[config.mk]
export PLATFORM = asap7
export DESIGN_NAME = block_unpack_fifo
export DESIGN_NICKNAME = d
export VERILOG_FILES = /design/src/rtl/block_unpack_fifo.sv
export SDC_FILE = /design/constraint.sdc
export NUM_CORES = 1
export LEC_CHECK = 0
export BUFFER_PORTS_ARGS = -buffer_cell BUFx2_ASAP7_75t_R
export CORE_AREA = 1 1 26.9 27.1
export CORNER = BC
export DETAILED_ROUTE_END_ITERATION = 12
export DIE_AREA = 0 0 27.9 28.1
export GPL_TIMING_DRIVEN = 0
export PLACE_DENSITY = 0.82
export SLEW_MARGIN = 10
export SYNTH_ARGS = -nofsm -noshare
export SYNTH_HDL_FRONTEND = slang
export SYNTH_SLANG_ARGS = --single-unit
[constraint.sdc]
# times in ps, capacitances in fF
create_clock -name clk -period 190 [get_ports clk]
set_input_delay 57 -clock clk [delete_from_list [all_inputs] [get_ports clk]]
set_output_delay 57 -clock clk [all_outputs]
set_load 3 [all_outputs]
[src/rtl/block_unpack_fifo.sv]
// block_unpack_fifo
//   A FIFO that stores whole BLOCK_W-bit blocks and returns them one
//   WORD_W-bit word at a time. Word order within a block is chosen by
//   MSW_FIRST. A block slot is freed only after its last word is read.
//
// Parameters
//   BLOCK_W   input block width (integer multiple of WORD_W)
//   WORD_W    output word width (BLOCK_W/WORD_W >= 2)
//   DEPTH     number of block slots (power of 2, >= 2)
//   MSW_FIRST 1 = most-significant word first, 0 = least-significant first
//
// Ports
//   clk          sole clock, rising edge
//   n_rst        synchronous active-low reset
//   write_en     push one block (ignored while fifo_full)
//   data_in      block to push
//   read_en      pop one word (ignored while fifo_empty)
//   data_out     registered last-popped word
//   fifo_empty   no words available
//   fifo_full    all DEPTH slots occupied
//   block_count  occupied slots, including a partially read head block
//
// Optional build macro FIFO_OUT_ERR_EN adds:
//   err_clr      clears the sticky error flags
//   overflow     sticky, set by a rejected write
//   underflow    sticky, set by a rejected read

module block_unpack_fifo #(
  parameter int BLOCK_W   = 128,
  parameter int WORD_W    = 32,
  parameter int DEPTH     = 4,
  parameter int MSW_FIRST = 1
) (
  input  logic                         clk,
  input  logic                         n_rst,
  input  logic                         write_en,
  input  logic [BLOCK_W-1:0]           data_in,
  input  logic                         read_en,
`ifdef FIFO_OUT_ERR_EN
  input  logic                         err_clr,
  output logic                         overflow,
  output logic                         underflow,
`endif
  output logic [WORD_W-1:0]            data_out,
  output logic                         fifo_empty,
  output logic                         fifo_full,
  output logic [$clog2(DEPTH+1)-1:0]   block_count
);

  localparam int NWORDS = BLOCK_W / WORD_W;
  localparam int AW     = $clog2(DEPTH);
  localparam int WI     = $clog2(NWORDS);
  localparam int CW     = $clog2(DEPTH + 1);

  localparam logic [WI-1:0] LAST_IDX = WI'(NWORDS - 1);
  localparam logic [CW-1:0] FULL_CNT = CW'(DEPTH);

  // Block storage; not reset, the pointers define what is valid.
  logic [BLOCK_W-1:0] mem_q [DEPTH];

  logic [AW-1:0]     head_q, head_d;
  logic [AW-1:0]     tail_q, tail_d;
  logic [WI-1:0]     widx_q, widx_d;
  logic [CW-1:0]     count_q, count_d;
  logic [WORD_W-1:0] dout_q, dout_d;

  logic wr_acc;
  logic rd_acc;
  logic rd_last;

  logic [BLOCK_W-1:0] head_block;
  logic [WORD_W-1:0]  head_words [NWORDS];
  logic [WI-1:0]      sel_idx;

  // Status is derived purely from the registered count.
  assign fifo_empty  = (count_q == '0);
  assign fifo_full   = (count_q == FULL_CNT);
  assign block_count = count_q;
  assign data_out    = dout_q;

  assign wr_acc  = write_en && !fifo_full;
  assign rd_acc  = read_en && !fifo_empty;
  assign rd_last = rd_acc && (widx_q == LAST_IDX);

  // Slice the head block into words; word gi sits at bits gi*WORD_W.
  assign head_block = mem_q[head_q];
  generate
    for (genvar gi = 0; gi < NWORDS; gi++) begin : g_words
      assign head_words[gi] = head_block[gi*WORD_W +: WORD_W];
    end
  endgenerate

  // The word index counts reads; map it to a physical word position.
  generate
    if (MSW_FIRST != 0) begin : g_msw
      assign sel_idx = LAST_IDX - widx_q;
    end else begin : g_lsw
      assign sel_idx = widx_q;
    end
  endgenerate

  always_comb begin
    head_d  = head_q;
    tail_d  = tail_q;
    widx_d  = widx_q;
    count_d = count_q;
    dout_d  = dout_q;

    if (wr_acc) begin
      tail_d = tail_q + 1'b1;  // DEPTH is a power of 2: natural wrap
    end

    if (rd_acc) begin
      dout_d = head_words[sel_idx];
      if (rd_last) begin
        widx_d = '0;
        head_d = head_q + 1'b1;
      end else begin
        widx_d = widx_q + 1'b1;
      end
    end

    // A block enters on an accepted write and leaves on its last-word read.
    case ({wr_acc, rd_last})
      2'b10:   count_d = count_q + 1'b1;
      2'b01:   count_d = count_q - 1'b1;
      default: count_d = count_q;
    endcase
  end

  always_ff @(posedge clk) begin
    if (!n_rst) begin
      head_q  <= '0;
      tail_q  <= '0;
      widx_q  <= '0;
      count_q <= '0;
      dout_q  <= '0;
    end else begin
      head_q  <= head_d;
      tail_q  <= tail_d;
      widx_q  <= widx_d;
      count_q <= count_d;
      dout_q  <= dout_d;
    end
  end

  always_ff @(posedge clk) begin
    if (n_rst && wr_acc) begin
      mem_q[tail_q] <= data_in;
    end
  end

`ifdef FIFO_OUT_ERR_EN
  logic overflow_q, overflow_d;
  logic underflow_q, underflow_d;

  // A new error on the clearing edge wins over err_clr.
  always_comb begin
    overflow_d  = (overflow_q  && !err_clr) || (write_en && fifo_full);
    underflow_d = (underflow_q && !err_clr) || (read_en  && fifo_empty);
  end

  always_ff @(posedge clk) begin
    if (!n_rst) begin
      overflow_q  <= 1'b0;
      underflow_q <= 1'b0;
    end else begin
      overflow_q  <= overflow_d;
      underflow_q <= underflow_d;
    end
  end

  assign overflow  = overflow_q;
  assign underflow = underflow_q;
`endif

endmodule

# Word-level counts from Yosys, hierarchy flattened
# Memories as Yosys holds them, arrays and structs flattened. A register that Yosys moved wholly into a read port is not among the register bits.
# Cells that the tools add are included.
# word_totals
out_inout_bits	37
ff_bits	41
input_bits	132
mem_count	1
mem_bits_rw	512
word_cells	36
# mem_list
name	depth	width	read_ports	rd_ports_with_merged_regs	wr	line	text
mem_q	4	128	1	1	1	59	logic [BLOCK_W-1:0] mem_q [DEPTH];
# classes
add_sub_neg	6
order_cmp	1
muxes	9
n_eq_ne	4
n_reduce_logical	9
n_bitwise	1
# ops
cell	n
$bmux 32 s2	1
$mux 32	2
$add 2x1->2 const B	3
$mux 2	3
$pmux 3 s2	1
$eq 2x2->1 const B	2
$logic_and 1x1->1	4
$add 3x1->3 const B	1
$eq 3x3->1 const B	1
$ge 3x3->1 const B	1
$logic_not 3->1	1
$not 2->3	1
$sub 3x1->3 const B	1
$eq 2x1->1 const B	1
$logic_not 1->1	2
$mux 1	2
$reduce_and 2->1	1
$reduce_bool 2->1	1
$sub 2x2->2 const A	1

# Longest topological paths before layout
# Gate-level depths: netlist of the first run.
# logic_depth
depth_word	7
ltp_mapped	8
ltp_nobuf	5

# Worst setup path before layout of the first run
# Ideal clock, no wire load.
# synth_timing
kind	flip-flop to flip-flop
start	register count_q[1], in the netlist block_count[1]
end	register (tool-made name)
setup_slack_ps	-18.0
arrival_time_ps	192.8
required_time_ps	174.8
path_stages_with_launch	8
cell_sequence	DFFHQNx1 AND3x1 BUFx2 OR4x1 BUFx3 OR2x2 XOR2x2 AND2x2
# synth_lines
element	line	text
start, declared	64	logic [CW-1:0] count_q, count_d;
start signal, assigned	142	count_q <= count_d;

# Worst setup path in the final report of the first run
# layout_timing
start	register count_q[0], in the netlist block_count[0]
end	memory mem_q[1][106]
# layout_via
elab_chain_len	6
# layout_lines
element	line	text
$eq 3x3->1	77	assign fifo_full = (count_q == FULL_CNT);
$logic_not 1->1	81	assign wr_acc = write_en && !fifo_full;
$logic_and 1x1->1	81	
$logic_and 1x1->1	148	if (n_rst && wr_acc) begin
$mux 1	148	
$mux 1 (implied by the code)	149	mem_q[tail_q] <= data_in;
end, declared	59	
# No other way between the ends.

==> flow_metrics.env, run 1 <==
export IMPL_final_core_util=0.728
export IMPL_io_pins=169
export IMPL_maxCapViolCount=0
export IMPL_grt_usage=0.154
export IMPL_syn_to_final_growth_pct=34.4
export IMPL_grt_pass1_vias=25800
export IMPL_p_per_area_nw_per_um2=35900
export IMPL_syn_cell_area_um2=363
export IMPL_status="complete, but fails checks"
export IMPL_grt_most_used_layer="M2"
export IMPL_maxSlewHeadroom=0.815
export IMPL_pre_cts_ws_ps=-41.0
export IMPL_worst_slack_ps=-58.4
export IMPL_cp_arrival_ps=315
export IMPL_end_kind="register"
export IMPL_rows=96
export IMPL_crit_required_ps=256
export IMPL_vias=30000
export IMPL_yosys_register_bits=555
export IMPL_drtIter0Drc=802
export IMPL_drive_above_1_share=0.465
export IMPL_core_area_um2=670
export IMPL_hold_viol_final=0
export IMPL_critPathMaxFanout=10
export IMPL_clk_latency_ps=82
export IMPL_synth_net_count=2948
export IMPL_min_period_ps=248
export IMPL_grt_max_degree=27
export IMPL_leakage_nw=381
export IMPL_ys_types=25
export IMPL_overflow=0
export IMPL_routed_via_density=8.28
export IMPL_fin_nets=3495
export IMPL_clock_sinks=555
export IMPL_critPathKind="reg -> reg"
export IMPL_numPortBuffers=167
export IMPL_avgSynthCellArea_um2=0.129
export IMPL_hold_class="in -> reg"
export IMPL_cts_root_buffer="BUFx8"
export IMPL_drv_slew=0
export IMPL_ant_nets=0
export IMPL_finalWirelength_um=11600
export IMPL_grt_util_m3=0.313
export IMPL_use_m4=0.0501
export IMPL_die_h_um=28.1
export IMPL_fin_crit_sh=1.31
export IMPL_yosysWarningCount=1
export IMPL_tightest_slew_ps=59.3
export IMPL_syn_inst=2816
export IMPL_num_antenna_cells=0
export IMPL_die_w_um=27.9
export IMPL_peakVddDrop_mv=13.8
export IMPL_path_clk_slew_ps=21
export IMPL_cts_made_buffers=28
export IMPL_fin_skew_ps=10.8
export IMPL_die_area_um2=784
export IMPL_cp_start_kind="register"
export IMPL_violations="setup timing"
export IMPL_drtPass1Iterations=4
export IMPL_route_detailed_drc=0
export IMPL_synth_seq_area_share=0.445
export IMPL_htree_levels=1
export IMPL_power_mw=17.5
export IMPL_place_gp_congestion=0.616
export IMPL_hold_ws_ps=1.91
export IMPL_rsz0062_at_grt="yes"
export IMPL_setup_viol=588
export IMPL_grtUsagem2=0.355
export IMPL_hpwl_um=6920
export IMPL_cts_tree="done"
export IMPL_fin_tns_setup_ps=-19534
export IMPL_max_freq_mhz=4030
export IMPL_initial_core_util=0.542
export IMPL_wl_per_cell_um=3.21
export IMPL_grt_pass1_wl_um=15000
export IMPL_cts_path_max_buffers=3
==> state kept, by name (all words and copies together), names as in the netlist, named ones only <==
name,cells
block_count,3
mem_q,512
widx_q,2
data_out,32
tail_q,2
head_q,2
==> cell type report <==
type,instances,area (um^2)
fill,2484,182
clock buffer,43,11.0
tap,241,7.03
sequential,555,162
buffer,203,37.9
clock inverter,7,0.875
multi-input combinational,1805,190
inverter,233,10.8
timing repair buffer,537,68.8
==> where the power goes <==
group / switching (mW) / internal [mW]
combinational: 2.05 / 3.43
sequential: 1.66 / 7.15
clock: 1.60 / 1.65
==> stage by stage <==
step                cell area (um^2)  cells
floorplan                        387   2816
global placement                 406   3224
detailed placement               406   3224
CTS                              464   3534
global route                     488   3624
finish                           488   3624
==> worst max-delay path: stages, from the launching register on <==
cell and delay (ps):
DFFHQNx2 52, NAND2x2 18, OA211x2 24, BUFx3 14
AND3x1 20, BUFx6f 16, BUFx6f 15, BUFx12f 14
BUFx12f 22, AO21x1 15
==> Yosys cell counts <==
cell | number | area, um^2
OA211x2 | 195 | 22.7
NAND2x2 | 1 | 0.146
AND4x1 | 2 | 0.204
BUFx4f | 5 | 0.583
AND3x1 | 43 | 3.76
INVx2 | 1 | 0.0583
NAND2x1 | 194 | 17.0
XOR2x2 | 1 | 0.160
NOR2x1 | 515 | 45.1
OR2x2 | 2 | 0.175
BUFx6f | 30 | 4.37
NOR3x1 | 2 | 0.321
OA21x2 | 100 | 10.2
BUFx3 | 26 | 2.27
BUFx2 | 140 | 10.2
OR4x1 | 32 | 3.27
OAI21x1 | 1 | 0.117
AOI22x1 | 32 | 4.67
INVx1 | 232 | 10.1
DFFHQNx1 | 555 | 162
OR3x1 | 33 | 2.89
AND2x2 | 71 | 6.21
BUFx12f | 22 | 5.77
XNOR2x2 | 5 | 0.802
AO21x1 | 576 | 50.4
==> cell usage in the layout (no fill, tap or decap) <==
cell and n:
INVx2 26, AND3x1 40, BUFx12 4, AND3x4 3, INVx3 6, CKINVDCx5p33 1
OA21x2 100, OAI21x1 1, AND2x4 1, OA211x2 195, AOI22x1 32, INVx6 2
BUFx8 3, AND4x1 2, XNOR2x2 5, NOR2x2 366, NAND2x2 4, AO21x1 576
OR3x1 33, DFFHQNx1 550, INVx5 1, NOR2x1 149, BUFx16f 27, OR4x1 32
BUFx2 301, OR2x2 2, NOR3x1 2, AND2x2 70, NAND2x1 191, BUFx24 1
BUFx12f 219, BUFx4 4, INVx8 1, DFFHQNx2 5, BUFx3 81, XOR2x2 1
BUFx6f 122, BUFx4f 21, INVx1 203
==> kinds of logic after synthesis <==
logic type | count (synthesis) | share of synthesized area
flip-flops | 555 | 0.445
AND/OR/NAND/NOR | 895 | 0.217
buffers and inverters | 456 | 0.0920
XOR/XNOR | 6 | 0.00265
AO/OA/AOI/OAI | 904 | 0.243
==> timing repair <==
| action | in CTS | in global routing |
|---|---|---|
| pin swaps | 200 | 250 |
| hold endpoints to repair | 512 | 0 |
| setup endpoints to repair | 584 | 583 |
| gates cloned | 65 | 38 |
| hold buffers | 128 | 0 |
| setup buffers | 74 | 78 |
| gates resized for setup | 476 | 386 |
==> worst paths after layout <==
check                   to  depth (start not counted)           start  slack (ps)
max          mem_q[1][106]                          9  block_count[0]         -58
min           mem_q[3][15]                          3     data_in[15]           2
max reg2reg  mem_q[1][106]                          9  block_count[0]         -58
min reg2reg      head_q[0]                          2       head_q[0]          48
==> layer usage <==
metal / wire (um) / vias to the layer above
M6: 8 / 6
M1: - / 10400
M3: 5560 / 3125
M2: 3560 / 16100
M7: 5 / -
M4: 1970 / 371
M5: 520 / 11
(Power assumes the default switching activity.)
==> run 2: changes to the inputs <==
CELL_PAD_IN_SITES_DETAIL_PLACEMENT = 0   (was default)
CELL_PAD_IN_SITES_GLOBAL_PLACEMENT = 1   (was default)
CORE_AREA = 1 1 29.9 30.1   (was 1 1 26.9 27.1)
DIE_AREA = 0 0 30.9 31.1   (was 0 0 27.9 28.1)
PLACE_DENSITY = 0.87   (was 0.82)
==> run 2 against run 1 <==
Compared with the run above:
- the flow still finishes with violations (setup timing)
- cell count rose by 1.0%
- clock-buffer cell count grew 4
- sequential power hardly changed
- power grew 0.33%
- non-clock buffer count is 6 higher
- cell area increased by 1.3%
- critical path type unchanged
- critical endpoint is now mem_q[3][21]
- largest cell class unchanged
- highest routed layer is now M6
==> flow_metrics.env, run 2 (synthesized netlist as in run 1, its figures left out) <==
export IMPL_htree_levels=1
export IMPL_top_register="mem_q"
export IMPL_maxSlewHeadroom=0.817
export IMPL_die_area_um2=961
export IMPL_layout_commonest_cell="AO21x1"
export IMPL_clock_sinks=555
export IMPL_rsz0062_at_grt="yes"
export IMPL_rows=107
export IMPL_grt_max_degree=26
export IMPL_cp_common_cell="BUFx6f"
export IMPL_nFillCells=3531
export IMPL_tightest_slew_ps=58.5
export IMPL_critPathKind="reg -> reg"
export IMPL_io_pins=169
export IMPL_drtPass1Iterations=4
export IMPL_hpwl_um=7290
export IMPL_slowest_delay_ps=45
export IMPL_crit_required_ps=263
export IMPL_setup_viol=583
export IMPL_cts_made_buffers=29
export IMPL_die_h_um=31.1
export IMPL_drive_above_1_share=0.475
export IMPL_wl_per_cell_um=3.13
export IMPL_final_core_util=0.594
export IMPL_wl_m2_um=3980
export IMPL_cp_start_kind="register"
export IMPL_worst_slack_ps=-46.3
export IMPL_critical_path_slowest_cell="DFFHQNx2"
export IMPL_routed_via_density=7.98
export IMPL_end_kind="register"
export IMPL_grt_pass1_wl_um=15700
export IMPL_violations="setup timing"
export IMPL_peakVddDrop_mv=14.5
export IMPL_status="complete, but fails checks"
export IMPL_fin_nets=3502
export IMPL_cts_path_max_buffers=3
export IMPL_grt_pass1_vias=25900
export IMPL_core_area_um2=833
export IMPL_drv_slew=0
export IMPL_grt_usage=0.134
export IMPL_overflow=0
export IMPL_path_clk_slew_ps=21
export IMPL_fin_crit_sh=1.24
export IMPL_syn_to_final_growth_pct=36.2
export IMPL_route_detailed_drc=0
export IMPL_min_period_ps=236
export IMPL_pre_cts_ws_ps=-42.5
export IMPL_dr_wl_m4_um=1510
export IMPL_ant_nets=0
export IMPL_crit_chain="BUFx6f -> NAND2x2 -> OA211x2 -> AND3x1 -> BUFx6f -> BUFx6f -> BUFx12f -> BUFx6f -> BUFx12f -> NOR2x2 -> AO21x1"
export IMPL_mostFrequentLayoutCells="576 x AO21x1, 549 x DFFHQNx1, 420 x NOR2x2"
export IMPL_finalWirelength_um=11400
export IMPL_critPathMaxFanout=6
export IMPL_num_antenna_cells=0
export IMPL_place_gp_congestion=0.606
export IMPL_initial_core_util=0.436
export IMPL_hold_viol_final=0
export IMPL_cp_top_family="buffers and inverters"
export IMPL_multi_input_area_um2=194
export IMPL_fin_skew_ps=9.47
export IMPL_hold_class="in -> reg"
export IMPL_max_freq_mhz=4230
export IMPL_numPortBuffers=167
export IMPL_worst_path_buf_inv=6
export IMPL_p_per_area_nw_per_um2=35600
export IMPL_m3_wirelength_um=5640
export IMPL_cts_tree="done"
export IMPL_power_mw=17.6
export IMPL_drtIter0Drc=609
export IMPL_maxCapViolCount=0
export IMPL_cp_arrival_ps=309
export IMPL_cts_root_buffer="BUFx8"
export IMPL_vias=29200
export IMPL_leakage_nw=390
export IMPL_seq_area_um2=162
export IMPL_clk_latency_ps=84
export IMPL_die_w_um=30.9
export IMPL_largest_reg_flops=512
## run 2: cell types whose count changed in the layout (fill, tap and decap cells not counted), sizes merged
cell / change
CKINVDC: -1
BUF: +10
INV: +1
## run 2: cell type report
class / count / share of cell area
Buffer: 197 / 0.0786
Timing Repair Buffer: 549 / 0.140
Clock buffer: 47 / 0.0239
Clock inverter: 7 / 0.00133
Inverter: 233 / 0.0210
Tap cell: 268 / 0.0158
Sequential cell: 555 / 0.327
Multi-Input combinational cell: 1805 / 0.392
## run 2: path summary, 6_finish.rpt
| check | from | end | slack, ps | depth (start not counted) |
|---|---|---|---|---|
| worst min register to register | head_q[0] | head_q[0] | 48 | 2 |
| worst min-delay path | data_in[68] | mem_q[2][68] | 0.2 | 3 |
| worst max register to register | block_count[0] | mem_q[3][21] | -46 | 11 |
| worst max-delay path | block_count[0] | mem_q[3][21] | -46 | 11 |
## run 2: layer usage
metal  up-vias  share of wire  GRT usage
M7           -              0          0
M6           0        0.00026          0
M2       16200           0.35      0.308
M1       10400              -          -
M5           2          0.028     0.0288
M3        2387           0.49      0.280
M4         257           0.13     0.0310
## run 2: timing repair
item,4_1_cts,5_1_grt
hold buffers,148,0
endpoints found under the hold margin,512,0
pin swaps,133,170
endpoints found under the setup margin,584,583
cloned,93,37
resized for setup,637,335
setup buffers,75,55
## run 2: through the flow
step / TNS, ps / cells / hold WS (ps) / area [um^2]
final: -16642 / 3661 / 0.239 / 495
after global routing: -19157 / 3661 / 0.245 / 495
after CTS: -14502 / 3611 / 0.0786 / 475
after detailed placement: -15087 / 3251 / 46.5 / 407
after global placement: -14345 / 3251 / 46.2 / 407
after floorplan: -3311 / 2816 / 45.2 / 387
## run 2: worst register-to-register path, delay by kind of cell, from the launching register on
family | cells | stage delay [ps]
compound gates | 2 | 43
simple gates | 3 | 45
buf+inv | 6 | 98
flops | 1 | 45
## run 2: power breakdown
| group | internal (mW) | leakage [nW] | total [mW] | switching (mW) |
|---|---|---|---|---|
| logic | 3.46 | 293 | 5.41 | 1.95 |
| clock network | 1.76 | 12.0 | 3.36 | 1.60 |
| registers | 7.15 | 84.2 | 8.82 | 1.67 |
| total | 12.4 | 390 | 17.6 | 5.22 |
==> run 3: changes to the inputs <==
BUFFER_PORTS_ARGS = -buffer_cell BUFx4_ASAP7_75t_R   (was -buffer_cell BUFx2_ASAP7_75t_R)
CTS_CLUSTER_DIAMETER = 40   (was default)
==> run 3 against run 2 <==
Compared with the run above:
- sequential power hardly changed
- clock-buffer cell count is 3 lower
- non-clock buffer count shrank 2
- core utilization grew 0.75 points
- highest routed layer unchanged
- via count down 0.55%
- largest cell class unchanged
- cell area grew 1.3%
- clock skew grew 1.2 ps
- the flow still finishes with violations (setup timing)
==> flow_metrics.env, run 3 (synthesized netlist as in run 1, its figures left out) <==
export IMPL_core_area_um2=833
export IMPL_violations="setup timing"
export IMPL_largest_reg_flops=512
export IMPL_placed_cells=3251
export IMPL_path_clk_slew_ps=17
export IMPL_cts_tree="done"
export IMPL_initial_core_util=0.436
export IMPL_cp_arrival_ps=307
export IMPL_critical_path_slowest_cell="DFFHQNx2"
export IMPL_mostFrequentLayoutCells="576 x AO21x1, 550 x DFFHQNx1, 418 x NOR2x2"
export IMPL_swShare=0.296
export IMPL_crit_required_ps=261
export IMPL_die_h_um=31.1
export IMPL_hold_ws_ps=1.00
export IMPL_p_seq_frac=0.502
export IMPL_setup_viol=589
export IMPL_wl_per_cell_um=3.09
export IMPL_switchingPower_mw=5.20
export IMPL_worst_path_buf_inv=5
export IMPL_num_antenna_cells=0
export IMPL_grt_max_degree=26
export IMPL_rows=107
export IMPL_combPwrFrac=0.312
export IMPL_end_kind="register"
export IMPL_rsz0062_at_grt="yes"
export IMPL_tightest_slew_ps=54.9
export IMPL_fin_nets=3499
export IMPL_cellInternalPower_mw=12.4
export IMPL_cts_made_buffers=28
export IMPL_critPathKind="reg -> reg"
export IMPL_overflow=0
export IMPL_r2r_cells=10
export IMPL_die_area_um2=961
export IMPL_grt_usage=0.130
export IMPL_critPathMaxFanout=7
export IMPL_maxSlewHeadroom=0.828
export IMPL_top_register="mem_q"
export IMPL_wl_m2_um=3910
export IMPL_cp_depth=10
export IMPL_p_clk_frac=0.186
export IMPL_hpwl_um=7260
export IMPL_layout_commonest_cell="AO21x1"
export IMPL_drtPass1Iterations=4
export IMPL_fin_skew_ps=10.7
export IMPL_status="complete, but fails checks"
export IMPL_syn_to_final_growth_pct=37.9
export IMPL_r2r_end="mem_q[3][124]"
export IMPL_routed_via_density=7.94
export IMPL_crit_end="mem_q[3][124]"
export IMPL_p_per_area_nw_per_um2=35100
export IMPL_dr_wl_m4_um=1480
export IMPL_crit_chain="NAND2x2 -> BUFx6f -> OA211x2 -> AND3x1 -> BUFx6f -> BUFx6f -> BUFx12f -> BUFx12f -> NOR2x2 -> AO21x1"
export IMPL_worst_slack_ps=-46.8
export IMPL_maxCapViolCount=0
export IMPL_cts_root_buffer="BUFx8"
export IMPL_htree_levels=1
export IMPL_pre_cts_ws_ps=-43.8
export IMPL_io_pins=169
export IMPL_cp_top_family="buffers and inverters"
export IMPL_cp_start_kind="register"
export IMPL_hold_class="in -> reg"
export IMPL_stdcell_count=3656
export IMPL_final_design_area_no_fill_um2=501
export IMPL_fin_crit_sh=1.25
export IMPL_leakage_nw=396
export IMPL_crit_start="block_count[1]"
export IMPL_numPortBuffers=167
export IMPL_grt_pass1_wl_um=15200
export IMPL_min_period_ps=237
export IMPL_place_gp_congestion=0.615
export IMPL_vias=29000
export IMPL_max_freq_mhz=4220
export IMPL_route_detailed_drc=0
export IMPL_r2r_slack_ps=-47
export IMPL_ant_nets=0
export IMPL_cp_common_cell="BUFx6f"
export IMPL_die_w_um=30.9
export IMPL_grt_pass1_vias=25300
export IMPL_peakVddDrop_mv=17.2
export IMPL_drtIter0Drc=717
export IMPL_worstHoldStart="data_in[35]"
export IMPL_postPlaceCellArea_um2=412
export IMPL_m3_wirelength_um=5510
export IMPL_slowest_delay_ps=50
export IMPL_drive_above_1_share=0.480
export IMPL_rr_startpoint="block_count[1]"
export IMPL_drv_slew=0
export IMPL_finalWirelength_um=11300
export IMPL_clock_sinks=555
export IMPL_hold_viol_final=0
export IMPL_clk_latency_ps=82
export IMPL_cts_path_max_buffers=3
run 3: cell count changes in the layout (fill, tap and decap cells not counted), moves of 6 or more:
cell and delta:
BUFx2 -184, BUFx4 +127, BUFx6f +29, INVx1 -25, INVx2 +25, BUFx3 +18, AND2x2 +17, AND2x4 -17
BUFx12f +6
run 3: routing by layer:
metal | part of all wire | track usage
M5 | 0.035 | 0.0280
M4 | 0.13 | 0.0299
M2 | 0.35 | 0.303
M3 | 0.49 | 0.269
M7 | 0 | 0
M6 | 0.00035 | 0
run 3: worst min path at each step:
stage,endpoint,slack [ps],cells after the start
global route,mem_q[1][35],-0.4,2
finish,mem_q[1][35],1,2
floorplan,register,45,2
global placement,register,46,2
detailed placement,register,47,2
CTS,mem_q[1][62],0.2,2
run 3: worst reg2reg max path, stage by stage (launching register included):
cell      delay (ps)
DFFHQNx2          50
NAND2x2           17
BUFx6f            14
OA211x2           22
AND3x1            21
BUFx6f            19
BUFx6f            21
BUFx12f           16
BUFx12f           23
NOR2x2            10
AO21x1            16
run 3: timing repair:
item	CTS	global route
endpoints found under the hold margin	457	9
setup buffers	70	91
gates resized for setup	615	440
gates cloned	81	43
pin swaps	132	222
endpoints found under the setup margin	585	587
hold buffers	122	3
run 3: final cells by class:
| cell class | instances | area (um^2) |
|---|---|---|
| Tap cell | 268 | 7.81 |
| Clock buffer | 44 | 11.3 |
| Timing Repair Buffer | 555 | 78.5 |
| Multi-Input combinational cell | 1805 | 193 |
| Clock inverter | 7 | 1.04 |
| Buffer | 189 | 36.8 |
| Sequential cell | 555 | 162 |
| Inverter | 233 | 10.8 |
| Fill cell | 3489 | 332 |
run 3: stage by stage:
step,power (mW),utilization,TNS (ps)
floorplan,13.0,-,-3311
global placement,13.6,0.495,-15978
detailed placement,13.7,0.495,-16422
CTS,17.2,0.572,-17779
global route,17.9,0.601,-22969
finish,17.6,0.601,-20207
run 3: power groups by stage:
stage	sequential, mW	combinational, mW	clock, mW
detailed placement	8.84	4.87	0
CTS	8.73	5.19	3.26
floorplan	8.72	4.32	0
global route	8.88	5.67	3.38
finish	8.81	5.48	3.27
global placement	8.79	4.79	0
